### src/rtl/tmp_sched_pkg.sv
// Shared types and constants for the temperature conversion scheduler.
// Holds the scheduler state encoding and the front-end reset length.
package tmp_sched_pkg;

    typedef enum logic [2:0] {
        IDLE,
        FE_RESET,
        SETTLE,
        ACQUIRE,
        DONE,
        WAIT_PERIOD
    } tmp_sched_state_t;

    localparam int FE_RST_CYCLES = 2;

endpackage

### src/rtl/tmp_ones_counter.sv
// Sample counter and ones accumulator for one conversion window.
// Ports: clk, reset (sync, active high), clear, stb, inv, cmp;
//        full/half flag the strobe that completes the window/first half,
//        count is the ones total including the current strobe.
module tmp_ones_counter #(
    parameter int OSR_LOG2 = 8
) (
    input  logic              clk,
    input  logic              reset,
    input  logic              clear,
    input  logic              stb,
    input  logic              inv,
    input  logic              cmp,
    output logic              full,
    output logic              half,
    output logic [OSR_LOG2:0] count
);

    localparam int W = OSR_LOG2 + 1;
    localparam int N = 1 << OSR_LOG2;

    logic [W-1:0] samples;
    logic [W-1:0] ones;

    // count already includes the sample being strobed this cycle
    assign count = ones + W'(stb & (cmp ^ inv));
    assign full  = stb && (samples == W'(N - 1));
    assign half  = stb && (samples == W'(N / 2 - 1));

    always_ff @(posedge clk) begin
        if (reset || clear) begin
            samples <= '0;
            ones    <= '0;
        end else if (stb) begin
            samples <= samples + W'(1);
            ones    <= count;
        end
    end

endmodule

### src/rtl/tmp_conv_sched.sv
// Conversion scheduler: front-end reset, settling, ones-count acquisition
// and valid/ready result delivery, one-shot or periodic.
// Ports: clk, reset (sync, active high), start, cont_en, sample_stb, cmp,
//        result_ready in; fe_rst, chop, busy, result, result_valid out.
// Optional feature: TMP_SCHED_CHOP_EN enables chopping in the second half.
module tmp_conv_sched
    import tmp_sched_pkg::*;
#(
    parameter int SETTLE_SAMPLES = 32,
    parameter int OSR_LOG2       = 8,
    parameter int PERIOD         = 1024,
    parameter int RES_W          = 16
) (
    input  logic             clk,
    input  logic             reset,
    input  logic             start,
    input  logic             cont_en,
    input  logic             sample_stb,
    input  logic             cmp,
    input  logic             result_ready,
    output logic             fe_rst,
    output logic             chop,
    output logic             busy,
    output logic [RES_W-1:0] result,
    output logic             result_valid
);

    localparam int SW = $clog2(SETTLE_SAMPLES + 2);
    localparam int PW = $clog2(PERIOD + 1);

    tmp_sched_state_t state;
    tmp_sched_state_t next_state;

    logic [1:0]        rst_cnt;
    logic [SW-1:0]     settle_cnt;
    logic [PW-1:0]     period_cnt;
    logic              acc_full;
    logic              acc_half;
    logic              acc_inv;
    logic [OSR_LOG2:0] acc_count;

    tmp_ones_counter #(
        .OSR_LOG2 (OSR_LOG2)
    ) u_ones (
        .clk   (clk),
        .reset (reset),
        .clear (state == FE_RESET),
        .stb   (sample_stb && (state == ACQUIRE)),
        .inv   (acc_inv),
        .cmp   (cmp),
        .full  (acc_full),
        .half  (acc_half),
        .count (acc_count)
    );

    always_ff @(posedge clk) begin
        if (reset) begin
            state <= IDLE;
        end else begin
            state <= next_state;
        end
    end

    always_comb begin
        next_state = state;
        unique case (state)
            IDLE: begin
                if (start || cont_en) next_state = FE_RESET;
            end
            FE_RESET: begin
                if (rst_cnt == 2'(FE_RST_CYCLES - 1))
                    next_state = (SETTLE_SAMPLES == 0) ? ACQUIRE : SETTLE;
            end
            SETTLE: begin
                if (sample_stb && settle_cnt == SW'(SETTLE_SAMPLES - 1))
                    next_state = ACQUIRE;
            end
            ACQUIRE: begin
                if (acc_full) next_state = DONE;
            end
            DONE: begin
                if (result_ready)
                    next_state = cont_en ? WAIT_PERIOD : IDLE;
            end
            WAIT_PERIOD: begin
                if (!cont_en)
                    next_state = IDLE;
                else if (period_cnt == PW'(PERIOD - 1))
                    next_state = FE_RESET;
            end
            default: next_state = IDLE;
        endcase
    end

    always_ff @(posedge clk) begin
        if (reset) begin
            rst_cnt    <= '0;
            settle_cnt <= '0;
            period_cnt <= '0;
        end else begin
            rst_cnt    <= (state == FE_RESET) ? rst_cnt + 2'd1 : 2'd0;
            period_cnt <= (state == WAIT_PERIOD) ? period_cnt + PW'(1) : '0;
            if (state == FE_RESET)
                settle_cnt <= '0;
            else if (state == SETTLE && sample_stb)
                settle_cnt <= settle_cnt + SW'(1);
        end
    end

    // Outputs are decoded from next_state so they line up with the state
    // register while still coming straight out of flops.
    always_ff @(posedge clk) begin
        if (reset) begin
            fe_rst       <= 1'b0;
            busy         <= 1'b0;
            result_valid <= 1'b0;
            result       <= '0;
        end else begin
            fe_rst       <= (next_state == FE_RESET);
            busy         <= !(next_state == IDLE || next_state == WAIT_PERIOD);
            result_valid <= (next_state == DONE);
            if (state == ACQUIRE && acc_full)
                result <= RES_W'(acc_count);
        end
    end

`ifdef TMP_SCHED_CHOP_EN
    // chop flips after the strobe that closes the first half, so every
    // second-half sample is accumulated inverted.
    always_ff @(posedge clk) begin
        if (reset || next_state != ACQUIRE)
            chop <= 1'b0;
        else if (acc_half)
            chop <= 1'b1;
    end
    assign acc_inv = chop;
`else
    logic unused_half;
    assign unused_half = acc_half;
    assign chop        = 1'b0;
    assign acc_inv     = 1'b0;
`endif

endmodule

### config.mk
export PLATFORM = ihp-sg13g2
export DESIGN_NAME = tmp_conv_sched
export DESIGN_NICKNAME = d
export VERILOG_FILES = /design/src/rtl/tmp_sched_pkg.sv /design/src/rtl/tmp_ones_counter.sv /design/src/rtl/tmp_conv_sched.sv
export SDC_FILE = /design/constraint.sdc
export NUM_CORES = 1
export LEC_CHECK = 0
export BUFFER_PORTS_ARGS = -buffer_cell sg13g2_buf_1
export CAP_MARGIN = 20
export CORE_ASPECT_RATIO = 0.8
export CORE_MARGIN = 24
export CORE_UTILIZATION = 50
export CTS_CLUSTER_DIAMETER = 150
export DETAILED_ROUTE_END_ITERATION = 16
export PLACE_DENSITY = 0.72
export SYNTH_ARGS = -nofsm -noshare
export SYNTH_HDL_FRONTEND = slang
export SYNTH_HIERARCHICAL = 1
export SYNTH_SLANG_ARGS = --single-unit
### constraint.sdc
create_clock -name clk -period 3.57 [get_ports clk]
set_input_delay 0.5355 -clock clk [delete_from_list [all_inputs] [get_ports clk]]
set_output_delay 0.5355 -clock clk [all_outputs]
set_load 0.03 [all_outputs]
Yosys cells after proc, flatten, opt, wreduce, memory -nomap -nowiden
Index checks and enable logic that the tools add are counted.
Word-level totals
  bits in latches: 0
  logic and storage cells: 53
  input port bits: 7
  bits in registers: 52
  ROM bits: 0
  bits in writable memories: 0
  memories kept: 0
Operators by class
  multiplexer cells: 9
  magnitude comparators: 0
  shifts and indexed selects: 0
  add/sub/neg operators: 5
  multipliers: 0
  equality and inequality tests: 12
  reduce and logical (&&, ||, !) cells: 14
  bitwise logic cells: 3
  div/mod/pow operators: 0
Operators with widths (count)
  $mux W3: 8
  $pmux W3 S6: 1
  $eq A3 B3 Y1 const B: 4
  $add A11 B1 Y11 const B: 1
  $eq A11 B10 Y1 const B: 1
  $add A9 B1 Y9 const B: 1
  $add A9 B9 Y9: 1
  $eq A9 B8 Y1 const B: 1
  $add A6 B1 Y6 const B: 1
  $eq A3 B1 Y1 const B: 2
  $eq A3 B2 Y1 const B: 2
  $eq A6 B5 Y1 const B: 1
  $logic_not A3 Y1: 2
  $reduce_or A2 Y1: 3
  $logic_and A1 B1 Y1: 5
  $logic_or A1 B1 Y1: 3
  $add A2 B1 Y2 const B: 1
  $eq A2 B1 Y1 const B: 1
  $not A1 Y1: 2
  $and A1 B1 Y1: 1
  $logic_not A1 Y1: 1

Depth between registers and ports, before layout
Gate-level depths: netlist of run 1.
  word-level depth: 8
  gate-level depth with buffers: 12
  mapped depth without buffers: 10

By module
The synthesis of run 1 kept the hierarchy.
Modules (own cells, without submodules)
  tmp_conv_sched: sequential area each 1665.6 µm², instances 1, cells each 173, area each 2984.6 µm²
  tmp_ones_counter: sequential area each 881.8 µm², instances 1, cells each 111, area each 1834.4 µm²

Least setup slack after synthesis of run 1
No wires, ideal clock.
  kind: input -> register
  start point: input sample_stb
  end point: register busy
  arrival: 1.873 ns
  data required time: 3.448 ns
  slack: 1.575 ns
  setup time: 0.122 ns
  stages: 10
  cell sequence: and2_1 -> and2_1 -> nand4_1 -> buf_1 -> nor4_1 -> and3_1 -> buf_2 -> a221oi_1 -> xor2_1 -> nor2_1
On the way
  word-level cells in the longest chain between the ends: 7
  elaborated cells on any way between the ends: 10
  classes of those cells: eq/ne: 1; mux: 3; reduce/logical: 6
Ends and longest elaborated chain
  start, declared: RTL line tmp_conv_sched.sv:18  | input logic sample_stb,
  $logic_and A1 B1 Y1 *: RTL line tmp_conv_sched.sv:48  | .stb (sample_stb && (state == ACQUIRE)),
  $logic_and A1 B1 Y1 *: RTL line tmp_ones_counter.sv:27  | assign full = stb && (samples == W'(N - 1));
  net acc_full: RTL line tmp_conv_sched.sv:37  | logic acc_full;
  $mux W3 *: RTL line tmp_conv_sched.sv:79  | if (acc_full) next_state = DONE;
  $pmux W3 S6 *: RTL line tmp_conv_sched.sv:66  | unique case (state)
  $eq A3 B3 Y1 / $logic_not A3 Y1 (equally long branches): RTL line tmp_conv_sched.sv:120  | busy <= !(next_state == IDLE || next_state == WAIT_PERIOD);
  $logic_or A1 B1 Y1 *: RTL line tmp_conv_sched.sv:120
  $logic_not A1 Y1 *: RTL line tmp_conv_sched.sv:120
  end signal, assigned: RTL line tmp_conv_sched.sv:120
  end, declared: RTL line tmp_conv_sched.sv:23  | output logic busy,
Mark *: on every way through the listed nets, which the timed path passes. The rest lies on a longest branch.
A chain may end at the register's enable or synchronous reset.

Worst setup path in the final report of run 1
  start point: input sample_stb
  end point: register fe_rst
On the way
  word-level cells in the longest chain between the ends: 5
  elaborated cells on any way between the ends: 7
  classes of those cells: eq/ne: 1; mux: 3; reduce/logical: 3
Ends and longest elaborated chain
  $logic_and A1 B1 Y1: RTL line tmp_conv_sched.sv:48
  $logic_and A1 B1 Y1: RTL line tmp_ones_counter.sv:27
  net acc_full: RTL line tmp_conv_sched.sv:37
  $mux W3: RTL line tmp_conv_sched.sv:79
  $pmux W3 S6: RTL line tmp_conv_sched.sv:66
  $eq A3 B1 Y1: RTL line tmp_conv_sched.sv:119  | fe_rst <= (next_state == FE_RESET);
  end signal, assigned: RTL line tmp_conv_sched.sv:119
  end, declared: RTL line tmp_conv_sched.sv:21  | output logic fe_rst,
The timed path passes the listed nets, and every way through them passes these cells.

==> results of run 1 <==
-- routing by layer --
layer	wire length [microns]	track usage (%)	up-vias	share of wire [%]
Metal2	3600	10.7	818	52
Metal3	3290	8.15	10	48
Metal1	-	-	1078	-
Metal5	0	0	-	0
Metal4	39	0	0	0.56
-- metrics by stage --
stage / area, sq um / setup WS (ns) / hold WS, ns
2_1_floorplan: 5230 / 1.59 / 0.262
3_3_place_gp: 5270 / 1.49 / 0.280
3_5_place_dp: 5270 / 1.43 / 0.279
4_1_cts: 5420 / 1.67 / 0.297
5_1_grt: 5420 / 1.48 / 0.312
6_report: 5420 / 1.67 / 0.291
-- registers in the layout, summed over array words and instances, names as in the netlist, 2 cells and up --
| register | cells |
|---|---|
| settle_cnt | 6 |
| period_cnt | 11 |
| u_ones/ones | 9 |
| state | 3 |
| u_ones/samples | 9 |
| result | 9 |
| rst_cnt | 2 |
-- cells in the final DEF, fill, tap and decap left out, types with 5 or more instances in the layout --
cell       n
a21oi_1   18
and2_1    10
buf_1     31
buf_4      9
dfrbpq_1  52
inv_1     12
mux2_1     6
nand2_1   34
nand3_1    8
nand4_1    8
nor2_1    34
nor2b_1    5
nor3_1     8
o21ai_1   11
or3_1      5
tiehi     52
tielo      9
xnor2_1   10
xor2_1    16
-- how the worst max path moves through the flow --
stage	endpoint	slack, ns	startpoint
after detailed placement	fe_rst	1.43	sample_stb
after global placement	fe_rst	1.49	sample_stb
after global routing	fe_rst	1.48	state[2]
final	fe_rst	1.67	sample_stb
after floorplan	busy	1.59	sample_stb
after CTS	fe_rst	1.67	sample_stb
-- where the power goes --
part | total (mW) | internal, mW | switching (mW)
Clock | 0.221 | 0.0963 | 0.125
Sequential | 0.794 | 0.792 | 0.00187
Combinational | 0.0542 | 0.0154 | 0.0388
-- area by class of cell --
class                   count  area [sq um]
repair buffers             31           225
inverters                   8          43.5
clock inverters             4          21.8
multi-input cells         200          2010
tie cells                  61           443
fillers                   488          3680
flip-flops and latches     52          2550
clock buffers               9           131
==> flow_summary.yaml, run 1 <==
timing:
  drv_fanout: 0
  rsz0062_at_grt: "no"
  fin_skew_ns: 0.00773
  tightestPinTransition_ns: 0.309
  slew_violations: 0
  hold_viol_final: 0
  relSlewSlack_pct: 87.7
  tns_ns: 0
  min_period_ns: 1.90
  max_freq_mhz: 525
  period_share_pct: 53.3
  setup_viol_count_final: 0
setup_path:
  cp_cell_sequence: "buf_1 -> and2_1 -> and2_1 -> nand4_1 -> nor4_1 -> nand2_1 -> and2_1 -> a22oi_1 -> o21ai_1 -> nor2b_2 -> and3_1"
  crit_path_end_kind: "register"
  crit_top_cell: "and2_1"
  cpPeakStageDelay_ns: 0.31
  cp-start-kind: "input pin"
  cp_num_buf_inv: 1
  reg2reg_to: "fe_rst"
  rrSetupSlack_ns: 1.69
  path_max_fanout: 8
  crit-reg2reg-launch: "state[2]"
  arrival_ns: 2.03
  r2r.worst_path.cells: 10
  crit_path_top_delay_cell: "nor4_1"
  path_class: "input pin to register"
  crit_cells: 11
  critPathRequiredTime_ns: 3.70
  crit_family: "simple AND/OR/NAND/NOR gates"
place:
  dp.cells: 352
  post-dp-hpwl_microns: 5470
  gp_congestion: 0.474
  io_buffers: 18
route:
  vias_per_cell: 5.22
  first_iter_violations: 115
  routedWlPerCell_microns: 19.0
  drc: 0
  ant_nets: 0
  vias: 1906
  dr.pass1.iters: 4
  totalWireLength_microns: 6930
global_routing:
  grt_usage_pct: 4.64
  grt_max_degree: 9
  overflow: 0
  grt_pass1_wl_microns: 11100
  antenna_found_initial: 0
  grt_pass1_vias: 1928
layout:
  final_cell_count_no_fill: 365
  final_nets: 370
  syn2layout_area_growth_pct: 12.8
  layout-drive-gt1-share_pct: 4.93
  n_antenna_cell: 0
  fin_util_pct: 59.6
synthesis:
  syn_inst: 283
  yosys_warnings: 4
  netlist_area_sq_mm: 0.00481
  synth_area_per_cell_sq_um: 17.0
cts:
  cts.sinks: 52
  clock_path_buffers: 2
  clk_latency_ns: 0.23
  clk_pin_slew_ns: 0.05
  cts_root_buffer: "buf_4"
  cts_setup_buffers: 0
  cts_tree: "built"
  cts_buffers: 9
  htree_levels: 3
  cts_resized: 0
  hold_buffers: 0
floorplan:
  fp.dieW_microns: 158
  core.rowCount: 22
  dieArea_sq_mm: 0.0214
  core-area_sq_mm: 0.00910
  pin_count: 27
  die_h_microns: 136
  start_util_pct: 52.8
  taps: 0
hold_path:
  holdPathStages: 1
  min-delay-start: "rst_cnt[0]"
  hold_class: "register to register"
  hold_end: "rst_cnt[0]"
outcome:
  status: "complete, no violations"
power_and_ir_drop:
  total_power_mw: 1.07
  p_leak_nw: 245
  irDropWorstVdd_v: 0.00300
  pwr_density_cell_mw_per_mm2: 197
job:
  drv_cap: 0
Note: power is estimated with default switching activity, not from simulation.
==> run 2, diff against run 1 <==
PLACE_DENSITY = 0.75   (was 0.72)
clock period = 1.6 ns   (was 3.57 ns; I/O delays follow)
==> run 2 against run 1 <==
Net effect: count of clock-buffer cells in the layout unchanged; first-iteration DRC count decreased by 12%; hold slack got worse by 0.061 ns; core utilization increased by 1.4 points; sequential power increased by 120%.
==> flow_summary.yaml, run 2 (synthesis gave the netlist of run 1 again) <==
global_routing:
  grt_max_degree: 9
  overflow: 0
  grt_usage_pct: 4.77
  grt_pass1_vias: 2034
  antenna_found_initial: 0
  grt_pass1_wl_microns: 11500
power_and_ir_drop:
  total_power_mw: 2.38
  pwr_density_cell_mw_per_mm2: 429
  irDropWorstVdd_v: 0.00688
  p_leak_nw: 239
cts:
  clk_latency_ns: 0.23
  cts_tree: "built"
  cts_buffers: 9
  clk_pin_slew_ns: 0.05
  hold_buffers: 0
  htree_levels: 3
  cts_root_buffer: "buf_4"
  cts.sinks: 52
  clock_path_buffers: 2
floorplan:
  die_h_microns: 136
  taps: 0
  fp.dieW_microns: 158
  start_util_pct: 52.8
  core.rowCount: 22
  pin_count: 27
  core-area_sq_mm: 0.00910
  dieArea_sq_mm: 0.0214
route:
  routedWlPerCell_microns: 18.9
  dr.pass1.iters: 4
  wl_metal4_microns: 83
  vias: 1999
  drt-metal2-wl_microns: 3790
  first_iter_violations: 101
  vias_per_cell: 5.27
  drc: 0
  wl_metal3_microns: 3280
  totalWireLength_microns: 7160
  ant_nets: 0
setup_path:
  cp_cell_sequence: "nor2b_2 -> and2_2 -> nand4_1 -> nor4_2 -> nand2_1 -> and2_1 -> a22oi_1 -> o21ai_1 -> nor2b_2 -> and3_1"
  critPathRequiredTime_ns: 1.72
  arrival_ns: 1.62
  path_max_fanout: 4
  r2r.worst_path.cells: 10
  crit_top_cell: "nor2b_2"
  crit_path_end_kind: "register"
  cpPeakStageDelay_ns: 0.21
  cp-start-kind: "register"
  path_class: "register to register"
  crit_path_top_delay_cell: "nor4_2"
timing:
  period_share_pct: 94.1
  rsz0062_at_grt: "yes"
  tightestPinTransition_ns: 0.332
  fin_skew_ns: 0.00299
  relSlewSlack_pct: 86.8
  min_period_ns: 1.51
  slew_violations: 0
  hold_viol_final: 0
  setup_viol_count_final: 0
  max_freq_mhz: 664
  setup_slack_ns: 0.0947
  drv_fanout: 0
outcome:
  status: "complete, no violations"
layout:
  top_register: "period_cnt"
  layout-drive-gt1-share_pct: 6.60
  fillers: 481
  largest_reg_flops: 11
  final_common_cell: "tiehi"
  n_antenna_cell: 0
  syn2layout_area_growth_pct: 15.4
  final_nets: 384
  layout_common_cells: "tiehi, dfrbpq_1, buf_1"
place:
  gp_congestion: 0.451
  post-dp-hpwl_microns: 5590
  io_buffers: 18
  detailedPlace.worstSlack_ns: -0.0518
job:
  drv_cap: 0
hold_path:
  hold_class: "input pin to register"
  holdPathStages: 2
[run 2: cell count changes in the layout (fill, tap and decap cells not counted), sizes merged]
cell and delta:
buf +14
[run 2: report_power, final]
group | internal [mW] | total (mW) | switching [mW]
logic | 0.0380 | 0.128 | 0.0902
registers | 1.77 | 1.77 | 0.00385
clock network | 0.215 | 0.480 | 0.265
total | 2.02 | 2.38 | 0.359
[run 2: per-stage QoR]
step / util, % / TNS [ns] / instance area, sq um / instances / hold slack (ns)
after floorplan: - / 0 / 5250 / 341 / 0.262
after global placement: 58.7 / 0 / 5340 / 359 / 0.273
after detailed placement: 58.7 / -0.0825 / 5340 / 359 / 0.289
after CTS: 60.6 / 0 / 5510 / 375 / 0.221
after global routing: 61.0 / -0.0235 / 5550 / 379 / 0.213
final: 61.0 / 0 / 5550 / 379 / 0.230
[run 2: cell type report]
type	instances	area [sq um]	share of cell area [%]
flip-flops and latches	52	2550	46.0
multi-input cells	200	2030	36.6
tie cells	61	443	7.98
repair buffers	45	330	5.95
clock buffers	9	131	2.35
inverters	8	43.5	0.785
clock inverters	4	21.8	0.392
[run 2: repair_timing]
action / CTS / global route
endpoints found under the hold margin: 0 / 0
gates resized for setup: 0 / 4
setup buffers: 3 / 4
setup endpoints to repair: 1 / 11
pin swaps: 2 / 7
[run 2: worst paths after layout]
path                                 from          to  slack, ns
worst min register to register  result[0]   result[0]       0.30
worst max register to register   state[0]      fe_rst       0.09
worst min-delay path                reset  rst_cnt[0]       0.23
worst max-delay path             state[0]      fe_rst       0.09
[run 2: critical path, delay by kind of cell (launching register included)]
family	cells	cell delay, ns
DFF	1	0.18
AOI/OAI and AO/OA	2	0.22
and+or+nand+nor	8	0.98
[run 2: metal layers]
metal | track usage [%] | vias to the layer above | part of all wire [%]
Metal5 | 0 | - | 0
Metal4 | 0 | 0 | 1.2
Metal3 | 8.16 | 18 | 46
Metal2 | 11.2 | 870 | 53
Metal1 | - | 1111 | -
==> run 3, diff against run 2 <==
CORE_ASPECT_RATIO = unset   (was 0.8)
RECOVER_POWER = 50   (was unset)
==> run 3 against run 2 <==
Net effect: first-iteration DRC count rose by 7.9%; via count fell by 0.25%; non-clock buffer count fell by 2; core utilization fell by 1.0 points; combinational power barely moved; critical endpoint is now busy.
==> flow_summary.yaml, run 3 (synthesis gave the netlist of run 1 again) <==
timing:
  hold_viol_final: 0
  min_period_ns: 1.49
  setup_slack_ns: 0.110
  tightestPinTransition_ns: 0.314
  drv_fanout: 0
  slew_violations: 0
  rsz0062_at_grt: "yes"
  relSlewSlack_pct: 87.5
  max_freq_mhz: 671
  fin_skew_ns: 0.00398
  whs_ns: 0.206
  setup_viol_count_final: 0
  period_share_pct: 93.1
global_routing:
  grt_max_degree: 9
  overflow: 0
  grt_usage_pct: 4.87
  grt_pass1_vias: 2026
  antenna_found_initial: 0
  grt_pass1_wl_microns: 11900
setup_path:
  rrSetupSlack_ns: 0.11
  reg2reg_to: "busy"
  critPathRequiredTime_ns: 1.72
  path_max_fanout: 4
  path_class: "register to register"
  r2r.worst_path.cells: 10
  crit_path_end_kind: "register"
  arrival_ns: 1.61
  crit-reg2reg-launch: "state[0]"
  cp-start-kind: "register"
floorplan:
  fp.dieW_microns: 146
  die_h_microns: 146
  taps: 0
  core-area_sq_mm: 0.00925
  pin_count: 27
  start_util_pct: 52.0
  dieArea_sq_mm: 0.0213
  core.rowCount: 25
power_and_ir_drop:
  irDropWorstVdd_v: 0.00329
  pwr_density_cell_mw_per_mm2: 431
  p_leak_nw: 248
  total_power_mw: 2.39
hold_path:
  holdPathStages: 2
  hold_end: "result[1]"
  hold_class: "input pin to register"
  min-delay-start: "reset"
place:
  io_buffers: 18
  post-dp-hpwl_microns: 5560
  detailedPlace.worstSlack_ns: 0.00841
  gp_congestion: 0.498
  dp.cells: 361
route:
  vias_per_cell: 5.29
  vias: 1994
  routedWlPerCell_microns: 18.7
  dr.pass1.iters: 4
  wl_metal3_microns: 2920
  first_iter_violations: 109
  drt-metal2-wl_microns: 3960
  totalWireLength_microns: 7030
  ant_nets: 0
  drc: 0
  wl_metal4_microns: 142
layout:
  final_nets: 382
  fillers: 507
  top_register: "period_cnt"
  syn2layout_area_growth_pct: 15.4
  regArea_sq_mm: 0.00255
  n_antenna_cell: 0
  multi_input_area_sq_mm: 0.00202
  layout_common_cells: "dfrbpq_1, tiehi, buf_1"
  layout-drive-gt1-share_pct: 5.84
  final_cell_count_no_fill: 377
  largest_reg_flops: 11
cts:
  cts_tree: "built"
  cts_root_buffer: "buf_4"
  clk_latency_ns: 0.24
  hold_buffers: 0
  clk_pin_slew_ns: 0.05
  clock_path_buffers: 2
  cts.sinks: 52
  htree_levels: 3
  cts_buffers: 9
outcome:
  status: "complete, no violations"
job:
  drv_cap: 0
[run 3: cell count changes in the layout (fill, tap and decap cells not counted), sizes merged]
cell and delta:
buf -2
[run 3: through the flow]
stage / instance area [sq um] / utilization [%] / setup TNS (ns)
4_1_cts: 5530 / 59.7 / 0
5_1_grt: 5550 / 59.9 / -0.0629
3_3_place_gp: 5380 / 58.1 / 0
6_report: 5550 / 59.9 / 0
3_5_place_dp: 5380 / 58.1 / 0
2_1_floorplan: 5250 / - / 0
[run 3: worst max-delay path by stage]
stage          slack [ns]        from  depth (start not counted)     end
6_report             0.11    state[0]                         10    busy
5_1_grt             -0.03    state[0]                         10    busy
4_1_cts              0.05    state[0]                         10  fe_rst
3_5_place_dp        0.008  sample_stb                         11  fe_rst
3_3_place_gp         0.06  sample_stb                         11  fe_rst
2_1_floorplan        0.01    state[0]                         11    busy
[run 3: what timing repair did]
| action | 4_1_cts | 5_1_grt |
|---|---|---|
| setup buffers | 0 | 3 |
| endpoints found under the setup margin | 0 | 11 |
| gates resized for setup | 0 | 1 |
[run 3: metal layers]
layer   share of wire, %  global-route usage, %  vias to the layer above
Metal5              0.13                      0                        -
Metal3                41                   7.11                       31
Metal2                56                   13.0                      858
Metal1                 -                      -                     1103
Metal4               2.0                      0                        2
[run 3: where the power goes]
group | internal, mW | total (mW) | switching, mW
Combinational | 0.0401 | 0.130 | 0.0897
Sequential | 1.77 | 1.77 | 0.00334
Clock | 0.215 | 0.489 | 0.274
Total | 2.02 | 2.39 | 0.367
[run 3: final cells by class]
class                   instances  area share [%]
tie cells                      61            7.98
inverters                       8           0.785
repair buffers                 43            6.08
flip-flops and latches         52            45.9
clock inverters                 4           0.393
multi-input cells             200            36.5
clock buffers                   9            2.36
[run 3: critical path: stages (launching register included)]
cell and delay, ns:
dfrbpq_1 0.19, nor2b_2 0.12, and2_2 0.13, nand4_1 0.14, nor4_2 0.22, nand2_1 0.08, and2_1 0.09, a22oi_1 0.12
nand2_1 0.11, xor2_1 0.11, nor2_1 0.06
